### config.mk
export PLATFORM = asap7
export DESIGN_NAME = i2c_write_ctrl
export DESIGN_NICKNAME = d
export VERILOG_FILES = /design/src/rtl/i2c_write_ctrl.sv
export SDC_FILE = /design/constraint.sdc
export NUM_CORES = 1
export LEC_CHECK = 0
export ABC_AREA = 1
export BUFFER_PORTS_ARGS = -buffer_cell BUFx2_ASAP7_75t_R
export CORE_MARGIN = 1.2
export CORE_UTILIZATION = 55
export CORNER = BC
export DETAILED_ROUTE_END_ITERATION = 8
export PLACE_DENSITY = 0.76
export REMOVE_ABC_BUFFERS = 1
export SLEW_MARGIN = 10
export SYNTH_ARGS = -nofsm -noshare
export SYNTH_HDL_FRONTEND = slang
export SYNTH_SLANG_ARGS = --single-unit
### constraint.sdc
# times in ps, capacitances in fF
create_clock -name CLK_IN -period 330 [get_ports CLK_IN]
set_input_delay 66 -clock CLK_IN [delete_from_list [all_inputs] [get_ports CLK_IN]]
set_output_delay 66 -clock CLK_IN [all_outputs]
set_load 5 [all_outputs]
### src/rtl/i2c_write_ctrl.sv
// i2c_write_ctrl: I2C master that performs one single-byte write per request
// (START, 7-bit address + W, ACK, data byte, ACK, STOP). CLK_IN is divided
// down to a quarter-SCL-period tick, and every bus phase spans four quarters.
//
// Handshake: START is a request that is sampled on each CLK_IN rising edge.
// The request is taken only while the sequencer is idle (BUSY=0), and ADDR/DATA
// are latched on that same edge. START seen while BUSY=1 is ignored. BUSY rises
// on the cycle after the request is taken. When the transaction ends, BUSY drops
// in the same cycle that DONE pulses. A request present in the DONE cycle is
// taken on the next edge.
module i2c_write_ctrl #(
   parameter int FREQ_IN  = 50000000,
   parameter int FREQ_SCL = 100000
) (
   input  logic       CLK_IN,
   input  logic       RST,
   input  logic       START,
   input  logic [6:0] ADDR,
   input  logic [7:0] DATA,
   input  logic       SDA_I,
   output logic       SCL_O,
   output logic       SDA_O,
   output logic       BUSY,
   output logic       DONE,
   output logic       ACK_ERR
);

   localparam int QDIV = FREQ_IN / (4 * FREQ_SCL);
   localparam int CW   = (QDIV > 1) ? $clog2(QDIV) : 1;
   localparam logic [CW-1:0] QMAX = CW'(QDIV - 1);

   typedef enum logic [2:0] {
      S_IDLE, S_START, S_ADDR, S_ACK1, S_DATA, S_ACK2, S_STOP
   } state_t;

   state_t        state;
   logic [1:0]    qtr;     // quarter index q0..q3 inside the current phase
   logic [2:0]    bcnt;    // bit index inside the address or data byte
   logic [CW-1:0] cnt;     // CLK_IN cycles inside the current quarter
   logic [7:0]    shreg;   // outgoing byte, current bit at [7]
   logic [7:0]    data_r;  // data byte held until the address has been ACKed
   logic          tick;

   // {SCL, SDA} levels for a given phase and quarter. b is the bit on the wire.
   function automatic logic [1:0] bus_lvl(input state_t st, input logic [1:0] q,
                                          input logic b);
      logic [1:0] lvl;
      case (st)
         S_START:        lvl = (q == 2'd3) ? 2'b00 : ((q == 2'd2) ? 2'b10 : 2'b11);
         S_ADDR, S_DATA: lvl = {(q == 2'd1) || (q == 2'd2), b};
         S_ACK1, S_ACK2: lvl = {(q == 2'd1) || (q == 2'd2), 1'b1};
         S_STOP:         lvl = (q == 2'd0) ? 2'b00 : ((q == 2'd1) ? 2'b10 : 2'b11);
         default:        lvl = 2'b11;
      endcase
      return lvl;
   endfunction

   // Quarter tick: the last CLK_IN cycle of each quarter while a transfer is active.
   always_comb begin
      tick = (state != S_IDLE) && (cnt == QMAX);
   end

   // Quarter counter: held at zero in IDLE and wraps on every tick.
   always_ff @(posedge CLK_IN or posedge RST) begin
      if (RST) begin
         cnt <= '0;
      end else if ((state == S_IDLE) || tick) begin
         cnt <= '0;
      end else begin
         cnt <= cnt + 1'b1;
      end
   end

   // Phase sequencer. The pad levels are registered and are set for the quarter being entered.
   always_ff @(posedge CLK_IN or posedge RST) begin
      if (RST) begin
         state   <= S_IDLE;
         qtr     <= 2'd0;
         bcnt    <= 3'd0;
         shreg   <= 8'h00;
         data_r  <= 8'h00;
         SCL_O   <= 1'b1;
         SDA_O   <= 1'b1;
         BUSY    <= 1'b0;
         DONE    <= 1'b0;
         ACK_ERR <= 1'b0;
      end else begin
         DONE <= 1'b0;
         case (state)
            S_IDLE: begin
               if (START) begin
                  state          <= S_START;
                  qtr            <= 2'd0;
                  bcnt           <= 3'd0;
                  shreg          <= {ADDR, 1'b0};
                  data_r         <= DATA;
                  ACK_ERR        <= 1'b0;
                  BUSY           <= 1'b1;
                  {SCL_O, SDA_O} <= bus_lvl(S_START, 2'd0, 1'b1);
               end
            end
            default: begin
               if (tick) begin
                  if (qtr != 2'd3) begin
                     qtr            <= qtr + 2'd1;
                     {SCL_O, SDA_O} <= bus_lvl(state, qtr + 2'd1, shreg[7]);
                     // The slave's answer is taken at the end of the second SCL-high quarter.
                     if (((state == S_ACK1) || (state == S_ACK2)) && (qtr == 2'd2) && SDA_I) begin
                        ACK_ERR <= 1'b1;
                     end
                  end else begin
                     qtr <= 2'd0;
                     case (state)
                        S_START: begin
                           state          <= S_ADDR;
                           {SCL_O, SDA_O} <= bus_lvl(S_ADDR, 2'd0, shreg[7]);
                        end
                        S_ADDR, S_DATA: begin
                           bcnt  <= bcnt + 3'd1;
                           shreg <= {shreg[6:0], 1'b0};
                           if (bcnt == 3'd7) begin
                              state          <= (state == S_ADDR) ? S_ACK1 : S_ACK2;
                              {SCL_O, SDA_O} <= bus_lvl(S_ACK1, 2'd0, 1'b1);
                           end else begin
                              {SCL_O, SDA_O} <= bus_lvl(state, 2'd0, shreg[6]);
                           end
                        end
                        S_ACK1: begin
                           // An address NACK skips the data byte entirely.
                           if (ACK_ERR) begin
                              state          <= S_STOP;
                              {SCL_O, SDA_O} <= bus_lvl(S_STOP, 2'd0, 1'b1);
                           end else begin
                              state          <= S_DATA;
                              shreg          <= data_r;
                              {SCL_O, SDA_O} <= bus_lvl(S_DATA, 2'd0, data_r[7]);
                           end
                        end
                        S_ACK2: begin
                           state          <= S_STOP;
                           {SCL_O, SDA_O} <= bus_lvl(S_STOP, 2'd0, 1'b1);
                        end
                        default: begin
                           state          <= S_IDLE;
                           BUSY           <= 1'b0;
                           DONE           <= 1'b1;
                           {SCL_O, SDA_O} <= 2'b11;
                        end
                     endcase
                  end
               end
            end
         endcase
      end
   end

endmodule

==> flow_metrics.tcl, run 1 <==
set metrics [dict create \
    status "finished clean" \
    max_stage_delay_ps 76 \
    grt_pass1_vias 2256 \
    final_area_um2 39.7 \
    dieWidth_um 10.4 \
    ctsResizeCount 0 \
    clkLatencyLatePin_ps 38 \
    cts_root_buf "BUFx2" \
    seq_area_frac_synth_pct 39.2 \
    clk_pin_slew_ps 25 \
    fill_cells 324 \
    dr.pass1.iters 3 \
    r2r_setup_slack_ps 74 \
    synth_top_cell_area_share_pct 39.2 \
    intPower_w 0.000468 \
    track_usage_pct 6.99 \
    finalNetCount 345 \
    relSlewSlack_pct 62.7 \
    core_um2 59.6 \
    synth_commonest_cells "NOR2x1 (60), NAND2x1 (45), INVx1 (37)" \
    crit_chain "NAND2x2 -> NOR2x2 -> NAND2x2 -> OAI21x1 -> NAND3x2 -> NOR2x1 -> NOR2x1" \
    ir_worst_vdd_uv 5380 \
    postRouteWirelength_um 572 \
    yosysMostFrequentCell "NOR2x1" \
    clock_sinks 36 \
    seqCellArea_um2 13.6 \
    power_switching_w 0.000464 \
    die_area_um2 107 \
    fp.dieH_um 10.4 \
    worstPathMaxFanout 9 \
    htree_levels 2 \
    start_util_pct 58.4 \
    drc 0 \
    clockBufferDepth 2 \
    routabilityCongestion 0.544 \
    grt_max_degree 37 \
    path_class "reg -> reg" \
    grt_setup_unrepaired "false" \
    seqPwrFrac_pct 33.2 \
    fin_crit_sh_pct 77.5 \
    finalHoldViolations 0 \
    tightest_slew_ps 119 \
    yosys.area.top_type "DFFASRHQNx1" \
    p_leak_nw 18.7 \
    startpoint_type "flip-flop" \
    layout-drive-gt1-share_pct 15.3 \
    wl_per_cell_um 1.50 \
    ys_warn_count 1 \
    synth_area_leaders "DFFASRHQNx1 (39%), NOR2x1 (15%), NAND2x1 (11%), AOI21x1 (8.0%), INVx1 (4.6%)" \
    worstPathRequired_ps 355 \
    cpMaxStageDelayCell "DFFASRHQNx1" \
    rows 28 \
    drt_iter0_markers 33 \
    multi_input_area_um2 18.6 \
    portBuffers 23 \
    dp_hpwl_um 434 \
    switching_share_pct 49.8 \
    grt_pass1_wl_um 999 \
    tns_ps 0 \
    cts_buffers 5 \
    p_clk_share_pct 10.5 \
    ant_nets 0 \
    async_flop_share_pct 100 \
    yosys_register_bits 36 \
    setup_viol 0 \
    synth_cells 268 \
    io_pins 24 \
    max_freq_mhz 3910 \
    postSynthAreaPerCell_um2 0.130 \
    overflow 0 \
    area.growth.synth_to_final_pct 13.9 \
    max-cap-violations 0 \
    ctsHoldBuffers 0 \
    finalCriticalPeriod_ps 256 \
    cts_setup_buffers 0 \
    viasPerCell 5.87 \
    drv_slew 0 \
    cp.arrival_ps 281 \
    p_per_area_nw_per_um2 23500 \
    placed_cell_area_um2 39.0 \
    hold_class "in -> reg" \
    diodes 0 \
    synth_area_um2 34.8 \
    synth_flop_cell "DFFASRHQNx1" \
    skew_ps 3.79 \
    comb_power_share_pct 56.4 \
    end_kind "flip-flop" \
    dr_total_vias 2243 \
    cts_tree "built" \
    synth_cell_types 24 \
]
-- per-stage QoR --
step           hold WS, ps  power, W  util (%)  std cells  setup WS, ps
2_1_floorplan         38.2  0.000780         -        294          89.8
3_3_place_gp          40.2  0.000836      65.4        375          85.5
3_5_place_dp          41.2  0.000840      65.4        375          80.0
4_1_cts               37.2  0.000937      66.5        382          75.3
5_1_grt               35.3  0.000973      66.5        382          64.6
6_report              38.0  0.000932      66.5        382          74.1
-- state kept, by name (all words and copies together), names as in the netlist --
signal   cells
BUSY         1
SCL_O        1
DONE         1
cnt          7
state        3
qtr          2
bcnt         3
SDA_O        1
ACK_ERR      1
shreg        8
data_r       8
-- worst max-delay path: cells and delay by family (launching register included) --
family,cells,cell delay (ps)
AOI/OAI and AO/OA,1,37
DFF,1,76
and+or+nand+nor,6,125
-- cells in the final DEF (no fill, tap or decap), drive strengths merged --
master     Yosys  layout
AO21          12      12
TIEHI          1      36
AO22           1       1
OA22           1       1
AOI221         1       1
NOR3           1       1
DFFASRHQN     36      36
AND3           8       8
INV           38      38
BUF            9      32
NOR2          61      61
NAND2         47      47
XNOR2          2       2
OAI21          9       9
AOI21         24      24
NAND3          8       8
AND2           4       4
OA21           5       5
-- layout make-up --
class	count	area share (%)
tie cells	36	3.97
flip-flops and latches	36	34.4
repair buffers	25	4.67
well taps	56	4.12
multi-input cells	184	46.9
inverters	38	4.26
clock buffers	7	1.69
-- path summary, 6_finish.rpt --
check	start	to	depth (start not counted)
setup / recovery	state[0]$_DFFE_PP0P_	shreg[2]$_DFFE_PP0P_	7
hold / removal	DATA[7]	data_r[7]$_DFFE_PP0P_	2
setup reg to reg	state[0]$_DFFE_PP0P_	shreg[2]$_DFFE_PP0P_	7
hold reg to reg	BUSY$_DFFE_PP0P_	BUSY$_DFFE_PP0P_	1
max in group asynchronous	RST	SDA_O$_DFFE_PP1P_	3
min in group asynchronous	RST	data_r[2]$_DFFE_PP0P_	3
-- logic make-up after synthesis --
| group | after synthesis | share of synthesized area (%) |
|---|---|---|
| other | 1 | 0.126 |
| DFF | 36 | 39.2 |
| xor gates and xnor gates | 2 | 0.921 |
| AOI/OAI and AO/OA | 53 | 16.9 |
| buffers and inverters | 47 | 7.29 |
| and+or+nand+nor | 129 | 35.6 |
-- layer usage --
| layer | vias to the layer above | global-route usage (%) | wire [um] |
|---|---|---|---|
| M7 | - | 0 | 0 |
| M6 | 0 | 0 | 0 |
| M5 | 0 | 1.49 | 13 |
| M4 | 13 | 2.26 | 45 |
| M3 | 92 | 15.1 | 291 |
| M2 | 1232 | 14.8 | 221 |
| M1 | 906 | - | - |
-- power groups by stage --
stage	sequential [W]	combinational (W)	clock [W]
finish	0.000309	0.000526	0.0000975
floorplan	0.000308	0.000472	0
detailed placement	0.000314	0.000526	0
global placement	0.000314	0.000523	0
CTS	0.000310	0.000528	0.0000994
global route	0.000315	0.000555	0.000103
Power figures use the tool's default switching activity.
==> run 2, diff against run 1 <==
--- a/config.mk
+++ b/config.mk
@@ -8,10 +8,10 @@
 export ABC_AREA = 1
 export BUFFER_PORTS_ARGS = -buffer_cell BUFx2_ASAP7_75t_R
 export CORE_MARGIN = 1.2
-export CORE_UTILIZATION = 55
+export CORE_UTILIZATION = 54
 export CORNER = BC
 export DETAILED_ROUTE_END_ITERATION = 8
-export PLACE_DENSITY = 0.76
+export PLACE_DENSITY = 0.78
 export REMOVE_ABC_BUFFERS = 1
 export SLEW_MARGIN = 10
 export SYNTH_ARGS = -nofsm -noshare
==> constraint.sdc (replaced) <==
# times in ps, capacitances in fF
create_clock -name CLK_IN -period 210 [get_ports CLK_IN]
set_input_delay 42 -clock CLK_IN [delete_from_list [all_inputs] [get_ports CLK_IN]]
set_output_delay 42 -clock CLK_IN [all_outputs]
set_load 5 [all_outputs]
==> run 2 against run 1 <==
Compared with the run above: sequential cell count is the same; setup slack lost 64 ps; core utilization shrank 0.24 points; cell area grew 3.9%; via count grew 2.6%; clock skew shrank 0.11 ps; critical path depth grew 2; combinational power grew 75%; routed wire length grew 2.1%; critical path type unchanged.
==> flow_metrics.tcl, run 2 (synthesis results as in run 1) <==
set metrics [dict create \
    r2r_end "shreg[2]$_DFFE_PP0P_" \
    power.total_w 0.00154 \
    max-cap-violations 0 \
    max_freq_mhz 5010 \
    p_leak_nw 20.3 \
    reg_top3 "data_r x8, shreg x8, cnt x7" \
    area.growth.synth_to_final_pct 18.3 \
    setup_viol 0 \
    clock_sinks 36 \
    skew_ps 3.68 \
    postRouteWirelength_um 584 \
    ir_worst_vdd_uv 7500 \
    ctsResizeCount 0 \
    viasPerCell 5.77 \
    post-place-ws_ps 17.3 \
    cts_tree "built" \
    drt_iter0_markers 22 \
    status "finished clean" \
    grt_pass1_vias 2255 \
    routabilityCongestion 0.583 \
    overflow 0 \
    end_kind "flip-flop" \
    layout-drive-gt1-share_pct 19.1 \
    core_um2 62.2 \
    rows 29 \
    hold_path_depth 2 \
    fin_crit_sh_pct 95.1 \
    fin_util_pct 66.3 \
    io_pins 24 \
    finalHoldViolations 0 \
    cts_root_buf "BUFx2" \
    p_clk_share_pct 10.7 \
    diodes 0 \
    ant_nets 0 \
    final_common_cell "NOR2x1" \
    grt_setup_unrepaired "false" \
    tightest_slew_ps 90.4 \
    track_usage_pct 7.04 \
    seqPwrFrac_pct 29.4 \
    hp-start "DATA[1]" \
    cts_setup_buffers 0 \
    fill_cells 359 \
    clk_pin_slew_ps 27 \
    min_to "data_r[1]$_DFFE_PP0P_" \
    mostFrequentLayoutCells "NOR2x1 (60), NAND2x1 (45), INVx1 (37)" \
    multi_input_area_um2 18.6 \
    cts_buffers 5 \
    relSlewSlack_pct 71.8 \
    grt_max_degree 25 \
    grt_pass1_wl_um 1000 \
    ctsHoldBuffers 0 \
    clockBufferDepth 2 \
    finalNetCount 359 \
    rr_startpoint "state[1]$_DFFE_PP0P_" \
    r2r_cells 9 \
    intPower_w 0.000784 \
    seqCellArea_um2 13.6 \
    die_area_um2 109 \
    startpoint_type "flip-flop" \
    start_util_pct 56.0 \
    dieWidth_um 10.4 \
    wl_per_cell_um 1.46 \
    clkLatencyLatePin_ps 40 \
    p_per_area_nw_per_um2 37300 \
    fin_ws_ps 10.2 \
    fp.dieH_um 10.4 \
    comb_power_share_pct 59.9 \
    cp.arrival_ps 226 \
    htree_levels 2 \
    hold_class "in -> reg" \
    dr.pass1.iters 3 \
    worstPathMaxFanout 8 \
    r2r_setup_slack_ps 10 \
    finalCriticalPeriod_ps 200 \
    worstPathRequired_ps 236 \
    dr_total_vias 2301 \
    switching_share_pct 49.0 \
    portBuffers 23 \
    path_class "reg -> reg" \
    drc 0 \
    dp_hpwl_um 462 \
    power_switching_w 0.000754 \
    finalHoldWorstSlack_ps 12.0 \
    drv_slew 0 \
]
-- run 2: changes by cell type in the layout (fill, tap and decap cells not counted), sizes merged --
cell	change
INV	+2
BUF	+13
-- run 2: cell type report --
| class | count | area share (%) |
|---|---|---|
| Inverter | 38 | 4.10 |
| Sequential cell | 36 | 33.1 |
| Tie cell | 36 | 3.82 |
| Tap cell | 58 | 4.10 |
| Clock inverter | 2 | 0.389 |
| Timing Repair Buffer | 39 | 7.89 |
| Clock buffer | 6 | 1.45 |
| Multi-Input combinational cell | 184 | 45.1 |
-- run 2: routing by layer --
layer / GRT usage, % / wire length [um] / part of all wire, %
M2: 15.8 / 227 / 39
M3: 14.3 / 287 / 49
M5: 2.29 / 18 / 3.1
M7: 0 / 0 / 0
M4: 1.84 / 51 / 8.7
M6: 0 / 0 / 0
-- run 2: through the flow --
stage	setup TNS, ps	std cells	area (um2)
finish	0	399	41.2
global route	0	399	41.2
CTS	0	399	41.2
detailed placement	0	391	40.4
global placement	0	391	40.4
floorplan	-412	294	35.5
-- run 2: how the worst max path moves through the flow --
| stage | startpoint | endpoint | slack (ps) | cells after the start |
|---|---|---|---|---|
| floorplan | state[0]$_DFFE_PP0P_ | shreg[0]$_DFFE_PP0P_ | -30 | 6 |
| global placement | state[1]$_DFFE_PP0P_ | state[1]$_DFFE_PP0P_ | 19 | 8 |
| detailed placement | state[1]$_DFFE_PP0P_ | shreg[6]$_DFFE_PP0P_ | 17 | 9 |
| CTS | state[1]$_DFFE_PP0P_ | shreg[2]$_DFFE_PP0P_ | 12 | 9 |
| global route | state[0]$_DFFE_PP0P_ | shreg[7]$_DFFE_PP0P_ | 1 | 7 |
| finish | state[1]$_DFFE_PP0P_ | shreg[2]$_DFFE_PP0P_ | 10 | 9 |
-- run 2: critical path: stages, from the launching register on --
cell         delay (ps)
DFFASRHQNx1          52
BUFx3                24
INVx1                18
AND3x1               17
BUFx3                20
NAND2x1              13
NAND2x1               9
AOI21x1              10
NOR2x1               12
NOR2x1                8
-- run 2: power groups by stage --
| stage | registers, W | clock network [W] | logic [W] |
|---|---|---|---|
| floorplan | 0.000484 | 0 | 0.000741 |
| global placement | 0.000460 | 0 | 0.000914 |
| detailed placement | 0.000460 | 0 | 0.000922 |
| CTS | 0.000453 | 0.000166 | 0.000925 |
| global route | 0.000458 | 0.000173 | 0.000971 |
| finish | 0.000452 | 0.000164 | 0.000922 |
==> run 3, diff against run 2 <==
--- a/config.mk
+++ b/config.mk
@@ -8,10 +8,9 @@
 export ABC_AREA = 1
 export BUFFER_PORTS_ARGS = -buffer_cell BUFx2_ASAP7_75t_R
 export CORE_MARGIN = 1.2
-export CORE_UTILIZATION = 54
+export CORE_UTILIZATION = 35
 export CORNER = BC
 export DETAILED_ROUTE_END_ITERATION = 8
-export PLACE_DENSITY = 0.78
 export REMOVE_ABC_BUFFERS = 1
 export SLEW_MARGIN = 10
 export SYNTH_ARGS = -nofsm -noshare
==> run 3 against run 2 <==
Compared with the run above: routed wire length increased by 2.2%; clock power is 2% lower; clock skew decreased by 0.32 ps; cell area grew 0.78%; sequential cell count unchanged; register-to-register slack worse by 3 ps; non-clock buffer count decreased by 2; highest routed layer unchanged; first-iteration DRC count up 14%; combinational power is 1% lower; power shrank 0.71%; core utilization is 23 points lower; sequential share of layout area down 0.26 points.
==> flow_metrics.tcl, run 3 (synthesis results as in run 1) <==
set metrics [dict create \
    grt_pass1_wl_um 1030 \
    max_freq_mhz 4930 \
    rr_startpoint "state[1]$_DFFE_PP0P_" \
    dr.pass1.iters 3 \
    postRouteWirelength_um 597 \
    htree_levels 2 \
    power.total_w 0.00153 \
    cp_top_family "buffers and inverters" \
    fill_cells 517 \
    clockBufferDepth 2 \
    path_class "reg -> reg" \
    dr_total_vias 2254 \
    portBuffers 23 \
    start_util_pct 36.2 \
    routabilityCongestion 0.564 \
    rows 36 \
    end_kind "flip-flop" \
    cpMaxStageDelayCell "DFFASRHQNx1" \
    io_pins 24 \
    track_usage_pct 5.15 \
    drt_iter0_markers 25 \
    core_um2 96.1 \
    path_buf_inv 3 \
    cts_buffers 5 \
    relSlewSlack_pct 76.9 \
    viasPerCell 5.50 \
    cts_root_buf "BUFx2" \
    skew_ps 3.36 \
    clk_pin_slew_ps 24 \
    min_to "data_r[5]$_DFFE_PP0P_" \
    finalNetCount 357 \
    hold_path_depth 2 \
    drv_slew 0 \
    dpl.cell_count 402 \
    dp_hpwl_um 462 \
    ant_nets 0 \
    worstPathMaxFanout 8 \
    r2r_end "shreg[6]$_DFFE_PP0P_" \
    r2r_cells 9 \
    p_leak_nw 20.3 \
    fin_cells 410 \
    startpoint_type "flip-flop" \
    fp.dieH_um 12.4 \
    cp.arrival_ps 228 \
    fin_crit_sh_pct 96.5 \
    ir_worst_vdd_uv 7240 \
    p_per_area_nw_per_um2 36800 \
    die_area_um2 153 \
    tightest_slew_ps 74.1 \
    multi_input_area_um2 18.6 \
    wl_per_cell_um 1.46 \
    overflow 0 \
    crit_chain "BUFx3 -> INVx1 -> AND3x1 -> BUFx3 -> NAND2x1 -> NAND2x1 -> AOI21x1 -> NOR2x1 -> NOR2x1" \
    reg_top3 "data_r x8, shreg x8, cnt x7" \
    hp-start "DATA[5]" \
    mostFrequentLayoutCells "NOR2x1 (60), NAND2x1 (44), DFFASRHQNx1 (36), TIEHIx1 (36), INVx1 (36)" \
    setup_viol 0 \
    final_area_um2 41.5 \
    clock_sinks 36 \
    status "finished clean" \
    r2r_setup_slack_ps 7 \
    dieWidth_um 12.4 \
    grt_pass1_vias 2252 \
    max-cap-violations 0 \
    worstPathRequired_ps 236 \
    clkLatencyLatePin_ps 39 \
    layout-drive-gt1-share_pct 18.9 \
    hold_class "in -> reg" \
    finalHoldViolations 0 \
    grt_max_degree 27 \
    area.growth.synth_to_final_pct 19.3 \
    final_common_cell "NOR2x1" \
    placed_cell_area_um2 40.6 \
    diodes 0 \
    max_stage_delay_ps 56 \
    drc 0 \
    seqCellArea_um2 13.6 \
    grt_setup_unrepaired "true" \
    cts_tree "built" \
    finalCriticalPeriod_ps 203 \
    fin_util_pct 43.2 \
]
## run 3: layer usage
layer,GRT usage [%],wire length [um],vias up
M4,1.83,43,13
M7,0,0,-
M6,0,0,0
M2,12.3,261,1236
M5,0.838,9,0
M3,10.1,282,75
M1,-,-,930
## run 3: worst max path at each step
stage,start,endpoint,slack (ps),cells after the start
global placement,state[0]$_DFFE_PP0P_,shreg[5]$_DFFE_PP0P_,7,8
finish,state[1]$_DFFE_PP0P_,shreg[6]$_DFFE_PP0P_,7,9
floorplan,state[0]$_DFFE_PP0P_,shreg[0]$_DFFE_PP0P_,-30,6
CTS,state[0]$_DFFE_PP0P_,shreg[4]$_DFFE_PP0P_,2,8
global route,state[1]$_DFFE_PP0P_,shreg[6]$_DFFE_PP0P_,-1,9
detailed placement,state[0]$_DFFE_PP0P_,shreg[4]$_DFFE_PP0P_,7,8
## run 3: cell type report
class,count,share of cell area (%)
multi-input cells,184,44.9
well taps,72,5.06
clock buffers,7,1.72
inverters,38,4.11
flip-flops and latches,36,32.9
repair buffers,37,7.55
tie cells,36,3.79
## run 3: report_power, final
part           total [W]  switching [W]  internal [W]
logic           0.000913       0.000576      0.000337
registers       0.000454      0.0000847      0.000369
clock network   0.000160      0.0000855     0.0000749
total            0.00153       0.000746      0.000781
## run 3: what timing repair did
item / in CTS / in global routing
hold buffers: 0 / 0
setup buffers: 0 / 1
endpoints found under the setup margin: 0 / 8
resized for setup: 0 / 2
## run 3: stage by stage
stage | TNS [ps] | hold WS (ps) | worst slack (ps)
3_5_place_dp | 0 | 40.0 | 6.96
2_1_floorplan | -412 | 38.2 | -30.2
6_report | 0 | 13.2 | 7.28
3_3_place_gp | 0 | 40.3 | 7.18
4_1_cts | 0 | 12.4 | 2.07
5_1_grt | -1.03 | 11.1 | -1.03
## run 3: worst register-to-register path: stages (launching register included)
cell and delay (ps):
DFFASRHQNx1 56, BUFx3 25, INVx1 18, AND3x1 17
BUFx3 21, NAND2x1 16, NAND2x1 9, AOI21x1 10
NOR2x1 12, NOR2x1 8
